File: config.mk
export PLATFORM = asap7
export DESIGN_NAME = ps2_frame_receiver
export DESIGN_NICKNAME = d
export VERILOG_FILES = /design/src/rtl/ps2_frame_receiver_pkg.sv /design/src/rtl/ps2_frame_receiver_clk_filter.sv /design/src/rtl/ps2_frame_receiver.sv
export SDC_FILE = /design/constraint.sdc
export NUM_CORES = 1
export LEC_CHECK = 0
export BUFFER_PORTS_ARGS = -buffer_cell BUFx2_ASAP7_75t_R
export CAP_MARGIN = 20
export CORE_MARGIN = 2
export CORE_UTILIZATION = 40
export CORNER = WC
export DETAILED_ROUTE_END_ITERATION = 6
export SYNTH_ARGS = -nofsm -noshare
export SYNTH_HDL_FRONTEND = slang
export SYNTH_SLANG_ARGS = --single-unit
File: constraint.sdc
# times in ps, capacitances in fF
create_clock -name clock -period 450 [get_ports clock]
set_input_delay 67.5 -clock clock [delete_from_list [all_inputs] [get_ports clock]]
set_output_delay 67.5 -clock clock [all_outputs]
set_load 2 [all_outputs]
File: src/rtl/ps2_frame_receiver_pkg.sv
// Shared definitions for the PS/2 receive path: frame geometry, FSM state
// encoding, default timeout and the parity helper used at the stop bit.
package ps2_frame_receiver_pkg;

  // Start + 8 data + parity + stop.
  localparam int PS2_FRAME_BITS = 11;
  localparam int DATA_BITS      = PS2_FRAME_BITS - 3;

  // 2 ms at 50 MHz: a stalled frame is abandoned after this many idle cycles.
  localparam int DEFAULT_TIMEOUT_CYCLES = 100000;

  typedef enum logic [1:0] {
    ST_IDLE   = 2'd0,
    ST_DATA   = 2'd1,
    ST_PARITY = 2'd2,
    ST_STOP   = 2'd3
  } ps2_state_t;

  // PS/2 uses odd parity over the eight data bits plus the parity bit.
  function automatic logic odd_parity_ok(input logic [DATA_BITS-1:0] data,
                                         input logic                 parity);
    return ^{data, parity};
  endfunction

endpackage

File: src/rtl/ps2_frame_receiver_clk_filter.sv
// Input conditioning for the PS/2 pins: both pins are synchronised, the clock
// is additionally de-glitched, and a one-cycle strobe marks each filtered
// clock falling edge. The data pin is only synchronised so that it lines up
// with the clock path's synchroniser depth. SYNC_STAGES must be at least 2.
module ps2_frame_receiver_clk_filter #(
  parameter int SYNC_STAGES = 2,
  parameter int FILTER_LEN  = 8
) (
  input  logic clock,
  input  logic reset,
  input  logic clk_raw,
  input  logic dat_raw,
  output logic dat_sync,
  output logic sample
);

  localparam int CNT_W = (FILTER_LEN > 1) ? $clog2(FILTER_LEN) : 1;
  localparam logic [CNT_W-1:0] CNT_LAST = CNT_W'(FILTER_LEN - 1);

  logic [SYNC_STAGES-1:0] clk_sync_p0;
  logic [SYNC_STAGES-1:0] dat_sync_p0;
  logic                   clk_synced;
  logic                   clk_filt;
  logic                   clk_filt_q;
  logic [CNT_W-1:0]       stable_cnt;

  // Synchroniser chains; idle-high pins so reset loads ones.
  always_ff @(posedge clock or posedge reset) begin
    if (reset) begin
      clk_sync_p0 <= '1;
      dat_sync_p0 <= '1;
    end else begin
      clk_sync_p0 <= {clk_sync_p0[SYNC_STAGES-2:0], clk_raw};
      dat_sync_p0 <= {dat_sync_p0[SYNC_STAGES-2:0], dat_raw};
    end
  end

  assign clk_synced = clk_sync_p0[SYNC_STAGES-1];
  assign dat_sync   = dat_sync_p0[SYNC_STAGES-1];

  // Glitch filter: the filtered clock follows the synced clock only after
  // FILTER_LEN consecutive cycles of disagreement; any agreement restarts it.
  always_ff @(posedge clock or posedge reset) begin
    if (reset) begin
      clk_filt   <= 1'b1;
      clk_filt_q <= 1'b1;
      stable_cnt <= '0;
    end else begin
      clk_filt_q <= clk_filt;
      if (clk_synced != clk_filt) begin
        if (stable_cnt == CNT_LAST) begin
          clk_filt   <= clk_synced;
          stable_cnt <= '0;
        end else begin
          stable_cnt <= stable_cnt + CNT_W'(1);
        end
      end else begin
        stable_cnt <= '0;
      end
    end
  end

  // High for exactly the one cycle after the filtered clock drops.
  assign sample = clk_filt_q & ~clk_filt;

endmodule

File: src/rtl/ps2_frame_receiver.sv
// PS/2 device-to-host frame receiver. Turns the raw PS2_CLK/PS2_DAT pins into
// validated scan-code bytes with a one-cycle rx_valid strobe, and flags
// discarded frames (bad parity, bad stop bit, stalled frame) with rx_error.
// The pins are only ever read; there is no host-to-device path.
module ps2_frame_receiver
  import ps2_frame_receiver_pkg::*;
#(
  parameter int SYNC_STAGES    = 2,
  parameter int FILTER_LEN     = 8,
  parameter int TIMEOUT_CYCLES = DEFAULT_TIMEOUT_CYCLES
) (
  input  logic                 clock,
  input  logic                 reset,
  input  logic                 PS2_CLK,
  input  logic                 PS2_DAT,
  output logic [DATA_BITS-1:0] rx_data,
  output logic                 rx_valid,
  output logic                 rx_error,
  output logic                 busy
);

  localparam int TO_W = $clog2(TIMEOUT_CYCLES);
  localparam logic [TO_W-1:0] TO_LAST  = TO_W'(TIMEOUT_CYCLES - 1);
  localparam logic [2:0]      LAST_BIT = 3'(DATA_BITS - 1);

  ps2_state_t           state;
  logic [2:0]           bit_cnt;
  logic [TO_W-1:0]      to_cnt;
  logic [DATA_BITS-1:0] shift_p1;
  logic                 parity_p1;
  logic                 dat;
  logic                 sample;

  ps2_frame_receiver_clk_filter #(
    .SYNC_STAGES (SYNC_STAGES),
    .FILTER_LEN  (FILTER_LEN)
  ) u_clk_filter (
    .clock    (clock),
    .reset    (reset),
    .clk_raw  (PS2_CLK),
    .dat_raw  (PS2_DAT),
    .dat_sync (dat),
    .sample   (sample)
  );

  // Payload capture: data bits shift in LSB-first, parity latched separately.
  // Only meaningful once the FSM reaches STOP, so it needs no reset.
  always_ff @(posedge clock) begin
    if (sample && state == ST_DATA) begin
      shift_p1 <= {dat, shift_p1[DATA_BITS-1:1]};
    end
    if (sample && state == ST_PARITY) begin
      parity_p1 <= dat;
    end
  end

  // Frame FSM with timeout; a sample event takes priority over timeout expiry.
  always_ff @(posedge clock or posedge reset) begin
    if (reset) begin
      state    <= ST_IDLE;
      bit_cnt  <= '0;
      to_cnt   <= '0;
      rx_data  <= '0;
      rx_valid <= 1'b0;
      rx_error <= 1'b0;
    end else begin
      rx_valid <= 1'b0;
      rx_error <= 1'b0;
      if (sample) begin
        to_cnt <= '0;
        case (state)
          ST_IDLE: begin
            if (!dat) begin
              state   <= ST_DATA;
              bit_cnt <= '0;
            end
          end
          ST_DATA: begin
            if (bit_cnt == LAST_BIT) begin
              state <= ST_PARITY;
            end else begin
              bit_cnt <= bit_cnt + 3'd1;
            end
          end
          ST_PARITY: begin
            state <= ST_STOP;
          end
          ST_STOP: begin
            if (dat && odd_parity_ok(shift_p1, parity_p1)) begin
              rx_data  <= shift_p1;
              rx_valid <= 1'b1;
            end else begin
              rx_error <= 1'b1;
            end
            state <= ST_IDLE;
          end
          default: begin
            state <= ST_IDLE;
          end
        endcase
      end else if (state != ST_IDLE) begin
        if (to_cnt == TO_LAST) begin
          rx_error <= 1'b1;
          state    <= ST_IDLE;
          to_cnt   <= '0;
        end else begin
          to_cnt <= to_cnt + TO_W'(1);
        end
      end else begin
        to_cnt <= '0;
      end
    end
  end

  assign busy = (state != ST_IDLE);

endmodule

==> results.sh, run 1 <==
export IMPL_cts_buffers=5
export IMPL_syn_to_final_growth_pct=21.33
export IMPL_die_h_um=13.20
export IMPL_crit_type="reg2reg"
export IMPL_clockBufferDepth=2
export IMPL_p_leak_uw=0.4336
export IMPL_synth_area_per_cell_um2=0.1552
export IMPL_design_core_area_um2=81.31
export IMPL_layout_cells_non_filler=373
export IMPL_firstDrtPassIters=2
export IMPL_finalCriticalPeriod_ps=429.8
export IMPL_cts_sinks=50
export IMPL_synth_warnings=1
export IMPL_rsz0062_at_grt="false"
export IMPL_place_area_um2=39.92
export IMPL_worstPathArrival_ps=492
export IMPL_drv_cap=0
export IMPL_status="complete, no violations"
export IMPL_start_kind="flop"
export IMPL_synth_most_common_cell="DFFASRHQNx1"
export IMPL_ios=15
export IMPL_r2r_cells=6
export IMPL_wl_per_cell_um=1.338
export IMPL_yosys_top_cells_count="DFFASRHQNx1 (41), INVx1 (26), AND3x1 (19), NAND2x1 (19), AOI21x1 (16)"
export IMPL_r2r_slack_ps=20
export IMPL_track_usage=0.03620
export IMPL_endpoint_kind="flop"
export IMPL_initial_utilization=0.4160
export IMPL_hpwl_um=373.9
export IMPL_drt_vias_per_instance=5.544
export IMPL_synthArstFlopShare=0.8200
export IMPL_clk_pin_slew_ps=64
export IMPL_rows=33
export IMPL_ir_drop_v=0.001606
export IMPL_synth_area_leader_cell="DFFASRHQNx1"
export IMPL_fmax_mhz=2327
export IMPL_synth_ff_type="DFFASRHQNx1"
export IMPL_synth_top_area_share=0.4595
export IMPL_synth_cells=218
export IMPL_grt_pass1_vias=1863
export IMPL_hold_violations=0
export IMPL_synth_area_top_cells="DFFASRHQNx1 (46%), DFFHQNx1 (7.8%), AOI21x1 (5.5%), AND3x1 (4.9%), NAND2x1 (4.9%)"
export IMPL_hold_class="in2async"
export IMPL_io_buffers=14
export IMPL_cts_tree="built"
export IMPL_worst_ep_required_time_ps=512
export IMPL_drive_above_1_share=0.3485
export IMPL_r2r_end="to_cnt[16]"
export IMPL_ys_types=29
export IMPL_vias=2068
export IMPL_setup_viol=0
export IMPL_drt_iter0_markers=76
export IMPL_place_congestion=0.5366
export IMPL_grt_max_degree=28
export IMPL_htreeDepth=2
export IMPL_yosysSeqAreaShare=0.5371
export IMPL_syn_area_um2=33.83
export IMPL_grt_pass1_wl_um=848
export IMPL_ys_seq_elements=50
export IMPL_maxSlewViolCount=0
export IMPL_wirelength_um=499
export IMPL_worst_pin_slew_ps=198.1
export IMPL_reg2reg_from="to_cnt[0]"
export IMPL_clkLatencyLatePin_ps=84
export IMPL_antennaDiodeCount=0
export IMPL_grt_overflow_total=0
export IMPL_finalClockSkew_ps=10.29
export IMPL_clockRootBuffer="BUFx2"
export IMPL_post_place_cells=358
export IMPL_finalInstanceArea_um2=41.04
export IMPL_drc_errors=0
export IMPL_cp_max_fo=7
export IMPL_die_area_um2=174.1
export IMPL_postRouteAntennaNets=0
export IMPL_p_per_area_mw_per_mm2=5900
export IMPL_max_slew_margin=0.3810
export IMPL_finalNetCount=310
export IMPL_die_w_um=13.20
export IMPL_min_period_over_period=0.9550
[how the worst max path moves through the flow]
stage                         start         end  slack (ps)
after floorplan           to_cnt[0]  to_cnt[16]          -3
after global placement    to_cnt[4]  to_cnt[14]          18
after detailed placement  to_cnt[3]  to_cnt[14]          14
after CTS                 to_cnt[3]  to_cnt[16]           8
after global routing      to_cnt[4]   to_cnt[8]           7
final                     to_cnt[0]  to_cnt[16]          20
[through the flow]
step	hold WS, ps	utilization	worst slack (ps)	total power [µW]	setup TNS, ps
after floorplan	48.64	-	-3.026	183.3	-3.026
after global placement	67.35	0.4909	18.48	199.7	0
after detailed placement	68.47	0.4909	13.61	200.2	0
after CTS	16.85	0.5021	8.178	245.1	0
after global routing	9.511	0.5048	6.847	255.3	0
final	14.60	0.5048	20.24	242.2	0
[layout make-up]
class                           instances  area (µm²)
Inverter                               26       1.152
Tap cell                               66       1.925
Clock buffer                            8      0.6124
Multi-Input combinational cell        136       14.03
Timing Repair Buffer                   46       3.368
Sequential cell                        50       18.17
Fill cell                             435       40.27
Tie cell                               41       1.793
[report_power, final]
group          leakage (µW)  total (µW)  switching, µW  internal [µW]
sequential            0.109         103           8.55           94.0
clock               0.00825        44.9           29.5           15.4
combinational         0.316        94.7           50.3           44.1
total                 0.434         242           88.4            153
[worst max-delay path: stages (launching register included)]
cell and delay (ps):
DFFASRHQNx1 103, OR5x1 102, OR3x1 59, OR3x1 51, OR2x2 43, XNOR2x1 22, AND2x4 31
[layer usage]
layer	vias to the layer above	wire length (µm)	GRT usage	share of wire
M3	58	233	0.06630	0.47
M4	7	31	0.01522	0.062
M2	1166	227	0.08654	0.45
M7	-	0	0	0
M5	0	7	0.009166	0.014
M6	0	0	0	0
M1	837	-	-	-
[cells in the final DEF (no fill, tap or decap), types with 9 or more instances in the layout]
cell	netlist	final
DFFHQNx1	9	9
NAND2x1	19	19
AOI21x1	16	16
INVx1	26	25
AND3x1	19	19
AND2x2	15	15
TIEHIx1	1	41
BUFx2	3	52
OA21x2	13	13
OR3x1	11	11
DFFASRHQNx1	41	41
[what timing repair did]
action / 4_1_cts / 5_1_grt
endpoints found under the setup margin: 0 / 3
hold buffers: 4 / 0
gates resized for setup: 0 / 0
hold endpoints to repair: 2 / 0
setup buffers: 0 / 3
[flip-flops by register name, indices dropped and copies added (netlist names)]
| signal | cells |
|---|---|
| rx_error | 1 |
| u_clk_filter.dat_sync_p0 | 2 |
| rx_valid | 1 |
| u_clk_filter.clk_sync_p0 | 2 |
| u_clk_filter.stable_cnt | 3 |
| to_cnt | 17 |
| state | 2 |
| u_clk_filter.clk_filt_q | 1 |
| rx_data | 8 |
| shift_p1 | 8 |
| parity_p1 | 1 |
| u_clk_filter.clk_filt | 1 |
| bit_cnt | 3 |
[cell families after synthesis]
kind of cell | Yosys count | synth area share
AOI/OAI and AO/OA | 35 | 0.1134
xor gates and xnor gates | 13 | 0.06250
buffers and inverters | 31 | 0.04698
DFF | 50 | 0.5371
other | 1 | 0.001293
and+or+nand+nor | 88 | 0.2388
Power figures use the tool's default switching activity.
==> inputs of run 2 (changes only) <==
--- a/config.mk
+++ b/config.mk
@@ -11,6 +11,8 @@
 export CORE_UTILIZATION = 40
 export CORNER = WC
 export DETAILED_ROUTE_END_ITERATION = 6
+export PLACE_DENSITY_LB_ADDON = 0.15
+export SLEW_MARGIN = 40
 export SYNTH_ARGS = -nofsm -noshare
 export SYNTH_HDL_FRONTEND = slang
 export SYNTH_SLANG_ARGS = --single-unit
==> run 2 against run 1 <==
Clock skew is 1.5 ps higher. Fmax down 1.3%. First-iteration DRC count is 49% lower. Final cell count is 0.80% lower. Critical path depth unchanged. Critical endpoint unchanged. Largest power group unchanged. Highest routed layer unchanged.
==> results.sh, run 2 (synthesized netlist as in run 1, its figures left out) <==
export IMPL_status="complete, no violations"
export IMPL_grt_overflow_total=0
export IMPL_grt_pass1_wl_um=848
export IMPL_wl_m3_um=234
export IMPL_grtUsagem4=0.01500
export IMPL_endpoint_kind="flop"
export IMPL_track_usage=0.03611
export IMPL_layout_cells_non_filler=370
export IMPL_reg_top3="to_cnt: 17 flops, rx_data: 8 flops, shift_p1: 8 flops"
export IMPL_finalNetCount=307
export IMPL_hold_violations=0
export IMPL_r2r_end="to_cnt[16]"
export IMPL_io_buffers=14
export IMPL_rsz0062_at_grt="false"
export IMPL_m3_usage=0.06460
export IMPL_wl_m4_um=34
export IMPL_path_cells="OR5x1 > OR3x1 > OR3x1 > OR2x2 > XNOR2x1 > AND2x4"
export IMPL_pwr_share_comb=0.386
export IMPL_path_buf_inv=0
export IMPL_max_slew_margin=0.5370
export IMPL_finalCriticalPeriod_ps=435.6
export IMPL_power_switching_uw=89.63
export IMPL_initial_utilization=0.4160
export IMPL_use_m2=0.08849
export IMPL_worstPathArrival_ps=501
export IMPL_antennaDiodeCount=0
export IMPL_fin_util=0.5022
export IMPL_cts_buffers=5
export IMPL_drc_errors=0
export IMPL_post_cts_setup_buffers=0
export IMPL_clkPwrFrac=0.188
export IMPL_p_leak_uw=0.4293
export IMPL_reg2reg_from="to_cnt[4]"
export IMPL_htreeDepth=2
export IMPL_design_core_area_um2=81.31
export IMPL_min_period_over_period=0.9680
export IMPL_place_congestion=0.5281
export IMPL_fillers=425
export IMPL_top_register="to_cnt"
export IMPL_cts_resized=0
export IMPL_grt_busiest_layer="M2"
export IMPL_ios=15
export IMPL_finalSetupTns_ps=0
export IMPL_finalInstanceArea_um2=40.84
export IMPL_maxSlewViolCount=0
export IMPL_ir_drop_v=0.001402
export IMPL_drt_vias_per_instance=5.576
export IMPL_drv_cap=0
export IMPL_wirelength_um=500
export IMPL_critPathSlowestCell="DFFASRHQNx1"
export IMPL_seq_power_share=0.425
export IMPL_drive_above_1_share=0.3421
export IMPL_grt_pass1_vias=1833
export IMPL_drt_iter0_markers=39
export IMPL_p_int_uw=151.7
export IMPL_die_h_um=13.20
export IMPL_critPathTopFamily="simple AND/OR/NAND/NOR gates"
export IMPL_hpwl_um=378.9
export IMPL_wl_per_cell_um=1.351
export IMPL_vias=2063
export IMPL_post_place_cells=357
export IMPL_min_to="u_clk_filter.clk_sync_p0[0]"
export IMPL_largest_reg_flops=17
export IMPL_die_w_um=13.20
export IMPL_clkLatencyLatePin_ps=86
export IMPL_worst_ep_required_time_ps=516
export IMPL_switching_share=0.3707
export IMPL_grt_max_degree=32
export IMPL_final_cell_mix="BUFx2 (48), DFFASRHQNx1 (41), TIEHIx1 (41)"
export IMPL_layout_commonest_cell="BUFx2"
export IMPL_setup_viol=0
export IMPL_syn_to_final_growth_pct=20.73
export IMPL_finalClockSkew_ps=11.80
export IMPL_rows=33
export IMPL_fmax_mhz=2296
export IMPL_worst_path_largest_cell_delay_ps=110
export IMPL_die_area_um2=174.1
export IMPL_cts_sinks=50
export IMPL_wl_m2_um=224
export IMPL_hp_start="PS2_CLK"
export IMPL_start_kind="flop"
export IMPL_firstDrtPassIters=2
export IMPL_critPathLaunch="to_cnt[4]"
export IMPL_p_per_area_mw_per_mm2=5921
export IMPL_worst_pin_slew_ps=148.2
export IMPL_cp_common_cell="OR3x1"
export IMPL_crit_type="reg2reg"
export IMPL_r2r_slack_ps=14
export IMPL_cp_max_fo=6
export IMPL_hold_class="in2reg"
export IMPL_postRouteAntennaNets=0
export IMPL_cts_tree="built"
export IMPL_place_area_um2=39.85
export IMPL_clockBufferDepth=2
export IMPL_clk_pin_slew_ps=71
export IMPL_clockRootBuffer="BUFx2"
export IMPL_whs_path_depth=3
export IMPL_r2r_cells=6
## run 2: cell types whose count changed in the layout (fill, tap and decap cells not counted), sizes merged
cell  delta
BUF      -5
INV      +2
## run 2: power groups by stage
stage / registers, µW / logic, µW / clock network, µW
after floorplan: 111 / 72.7 / 0
after global placement: 106 / 94.4 / 0
after detailed placement: 106 / 94.4 / 0
after CTS: 103 / 95.0 / 46.9
after global routing: 104 / 99.6 / 49.6
final: 103 / 93.4 / 45.5
## run 2: routing by layer
layer / share of wire / up-vias
M4: 0.068 / 11
M1: - / 831
M7: 0 / -
M3: 0.47 / 59
M6: 0 / 0
M2: 0.45 / 1162
M5: 0.012 / 0
## run 2: how the worst max path moves through the flow
stage | to | slack [ps] | depth (start not counted)
floorplan | to_cnt[16] | -3 | 7
finish | to_cnt[16] | 14 | 6
detailed placement | to_cnt[16] | 20 | 6
CTS | to_cnt[16] | 10 | 6
global placement | to_cnt[16] | 27 | 6
global route | to_cnt[16] | 5 | 6
## run 2: per-stage QoR
step	worst slack (ps)	hold slack, ps	total power [µW]
finish	14.39	18.87	241.8
global route	4.569	11.65	253.2
global placement	26.91	67.57	199.9
floorplan	-3.026	48.64	183.3
CTS	9.765	2.300	244.8
detailed placement	20.36	67.66	199.9
## run 2: worst register-to-register path, delay by kind of cell (launching register included)
kind	cells	stage delay [ps]
AND/OR/NAND/NOR	5	287
flip-flops	1	110
XOR/XNOR	1	22
## run 2: what timing repair did
item / in CTS / in global routing
hold buffers: 4 / 1
setup endpoints to repair: 0 / 2
endpoints found under the hold margin: 2 / 1
## run 2: layout make-up
class,count,area (µm²),area share
Clock buffer,6,0.4811,0.01178
Clock inverter,2,0.1458,0.003570
Inverter,26,1.166,0.02856
Multi-Input combinational cell,136,14.03,0.3434
Sequential cell,50,18.17,0.4448
Tap cell,66,1.925,0.04713
Tie cell,41,1.793,0.04391
Timing Repair Buffer,43,3.135,0.07676
==> inputs of run 3 (changes only) <==
--- a/config.mk
+++ b/config.mk
@@ -8,7 +8,7 @@
 export BUFFER_PORTS_ARGS = -buffer_cell BUFx2_ASAP7_75t_R
 export CAP_MARGIN = 20
 export CORE_MARGIN = 2
-export CORE_UTILIZATION = 40
+export CORE_UTILIZATION = 54
 export CORNER = WC
 export DETAILED_ROUTE_END_ITERATION = 6
 export PLACE_DENSITY_LB_ADDON = 0.15
==> run 3 against run 2 <==
Sequential cell count stayed put. Final cell count is 2.7% lower. Largest cell class unchanged. Global-route usage is 0.96 points higher. Fmax is 0.78% lower. Critical path depth stayed put. Sequential share of layout area is 0.28 points lower. Combinational power is 1% lower. Wire length is 1.4% lower. Critical endpoint unchanged. Register-to-register slack worse by 3 ps.
==> results.sh, run 3 (synthesized netlist as in run 1, its figures left out) <==
export IMPL_drt_iter0_markers=22
export IMPL_use_m2=0.1047
export IMPL_hold_class="in2async"
export IMPL_layout_commonest_cell="BUFx2"
export IMPL_final_cell_mix="BUFx2 (48), DFFASRHQNx1 (41), TIEHIx1 (41)"
export IMPL_power_total_uw=267.1
export IMPL_cts_tree="built"
export IMPL_die_area_um2=141.9
export IMPL_p_per_area_mw_per_mm2=6498
export IMPL_grt_overflow_total=0
export IMPL_worst_ep_required_time_ps=515
export IMPL_clockRootBuffer="BUFx2"
export IMPL_finalClockSkew_ps=10.26
export IMPL_r2r_slack_ps=11
export IMPL_rows=28
export IMPL_start_kind="flop"
export IMPL_status="complete, no violations"
export IMPL_htreeDepth=2
export IMPL_cts_sinks=50
export IMPL_die_h_um=11.91
export IMPL_setup_viol=0
export IMPL_cp_max_fo=5
export IMPL_wirelength_um=493
export IMPL_design_core_area_um2=59.19
export IMPL_r2r_end="to_cnt[16]"
export IMPL_critPathSlowestCell="DFFASRHQNx1"
export IMPL_maxSlewViolCount=0
export IMPL_clockBufferDepth=2
export IMPL_fillers=312
export IMPL_vias=2072
export IMPL_max_slew_margin=0.5023
export IMPL_worstPathArrival_ps=504
export IMPL_p_leak_uw=0.4430
export IMPL_clkPwrFrac=0.265
export IMPL_track_usage=0.04571
export IMPL_clk_pin_slew_ps=68
export IMPL_cp_common_cell="OR3x1"
export IMPL_pwr_share_comb=0.346
export IMPL_drc_errors=0
export IMPL_place_congestion=0.5677
export IMPL_grt_pass1_wl_um=852
export IMPL_hpwl_um=379.1
export IMPL_initial_utilization=0.5714
export IMPL_switching_share=0.3363
export IMPL_die_w_um=11.91
export IMPL_endpoint_kind="flop"
export IMPL_firstDrtPassIters=3
export IMPL_p_int_uw=176.8
export IMPL_grtUsagem4=0.01609
export IMPL_worst_pin_slew_ps=159.3
export IMPL_drv_cap=0
export IMPL_place_area_um2=39.63
export IMPL_finalNetCount=307
export IMPL_drive_above_1_share=0.3421
export IMPL_min_period_over_period=0.9756
export IMPL_grt_max_degree=31
export IMPL_power_switching_uw=89.82
export IMPL_grt_pass1_vias=1951
export IMPL_r2r_cells=6
export IMPL_crit_type="reg2reg"
export IMPL_drt_vias_per_instance=5.756
export IMPL_worst_path_largest_cell_delay_ps=109
export IMPL_multi_input_area_um2=14.03
export IMPL_m3_usage=0.08870
export IMPL_cts_resized=0
export IMPL_antennaDiodeCount=0
export IMPL_syn_to_final_growth_pct=21.51
export IMPL_cts_buffers=5
export IMPL_postRouteAntennaNets=0
export IMPL_top_register="to_cnt"
export IMPL_rsz0062_at_grt="false"
export IMPL_finalInstanceArea_um2=41.10
export IMPL_reg_top3="to_cnt: 17 flops, rx_data: 8 flops, shift_p1: 8 flops"
export IMPL_ios=15
export IMPL_seq_power_share=0.389
export IMPL_largest_reg_flops=17
export IMPL_grt_busiest_layer="M2"
export IMPL_hold_violations=0
export IMPL_fin_util=0.6943
export IMPL_clkLatencyLatePin_ps=85
export IMPL_ff_latch_area_um2=18.17
export IMPL_wl_per_cell_um=1.369
export IMPL_ir_drop_v=0.003154
export IMPL_path_cells="OR5x1 > OR3x1 > OR3x1 > OR2x2 > XNOR2x1 > AND2x4"
export IMPL_reg2reg_from="to_cnt[4]"
export IMPL_finalCriticalPeriod_ps=439.0
export IMPL_io_buffers=14
export IMPL_fmax_mhz=2278
[run 3: cell count changes in the layout (fill, tap and decap cells not counted)]
cell,before,now
BUFx4f,1,0
BUFx10,0,1
BUFx24,0,1
INVx3,3,1
BUFx8,0,1
[run 3: worst max-delay path, delay by kind of cell, from the launching register on]
| family | cells | cell delay (ps) |
|---|---|---|
| simple gates | 5 | 289 |
| flops | 1 | 109 |
| xor+xnor | 1 | 21 |
[run 3: what timing repair did]
item / 4_1_cts / 5_1_grt
endpoints found under the hold margin: 2 / 0
setup buffers: 0 / 0
hold buffers: 4 / 0
[run 3: how the worst max path moves through the flow]
stage	from	end	slack, ps	cells after the start
finish	to_cnt[4]	to_cnt[16]	11	6
global route	to_cnt[4]	to_cnt[16]	3	6
floorplan	to_cnt[0]	to_cnt[16]	-3	7
detailed placement	to_cnt[4]	to_cnt[16]	20	6
CTS	to_cnt[4]	to_cnt[16]	15	6
global placement	to_cnt[4]	to_cnt[16]	24	6
[run 3: per-stage QoR]
stage	cells	TNS, ps	setup slack, ps	hold slack, ps
floorplan	258	-3.026	-3.026	48.64
global placement	348	0	23.52	68.10
detailed placement	348	0	19.69	70.02
CTS	360	0	14.54	3.090
global route	360	0	3.494	2.494
finish	360	0	10.97	5.233
[run 3: area by class of cell]
type                    instances  area share
clock buffers                   8     0.02873
repair buffers                 43     0.07627
tie cells                      41     0.04363
well taps                      56     0.03973
inverters                      26     0.02838
multi-input cells             136      0.3413
flip-flops and latches         50      0.4420
[run 3: per-layer routing]
layer  part of all wire  wire length, µm  vias to the layer above
M2                 0.42              207                     1156
M7                    0                0                        -
M6                    0                0                        0
M5                0.018                9                        0
M4                0.081               40                        9
M3                 0.48              235                       74
M1                    -                -                      833
[run 3: power by group through the flow]
stage               Clock, µW  Sequential, µW  Combinational [µW]
floorplan                   0             111                72.7
global placement            0             106                91.5
detailed placement          0             107                92.1
CTS                      72.1             104                92.6
global route             75.2             105                97.3
finish                   70.8             104                92.4
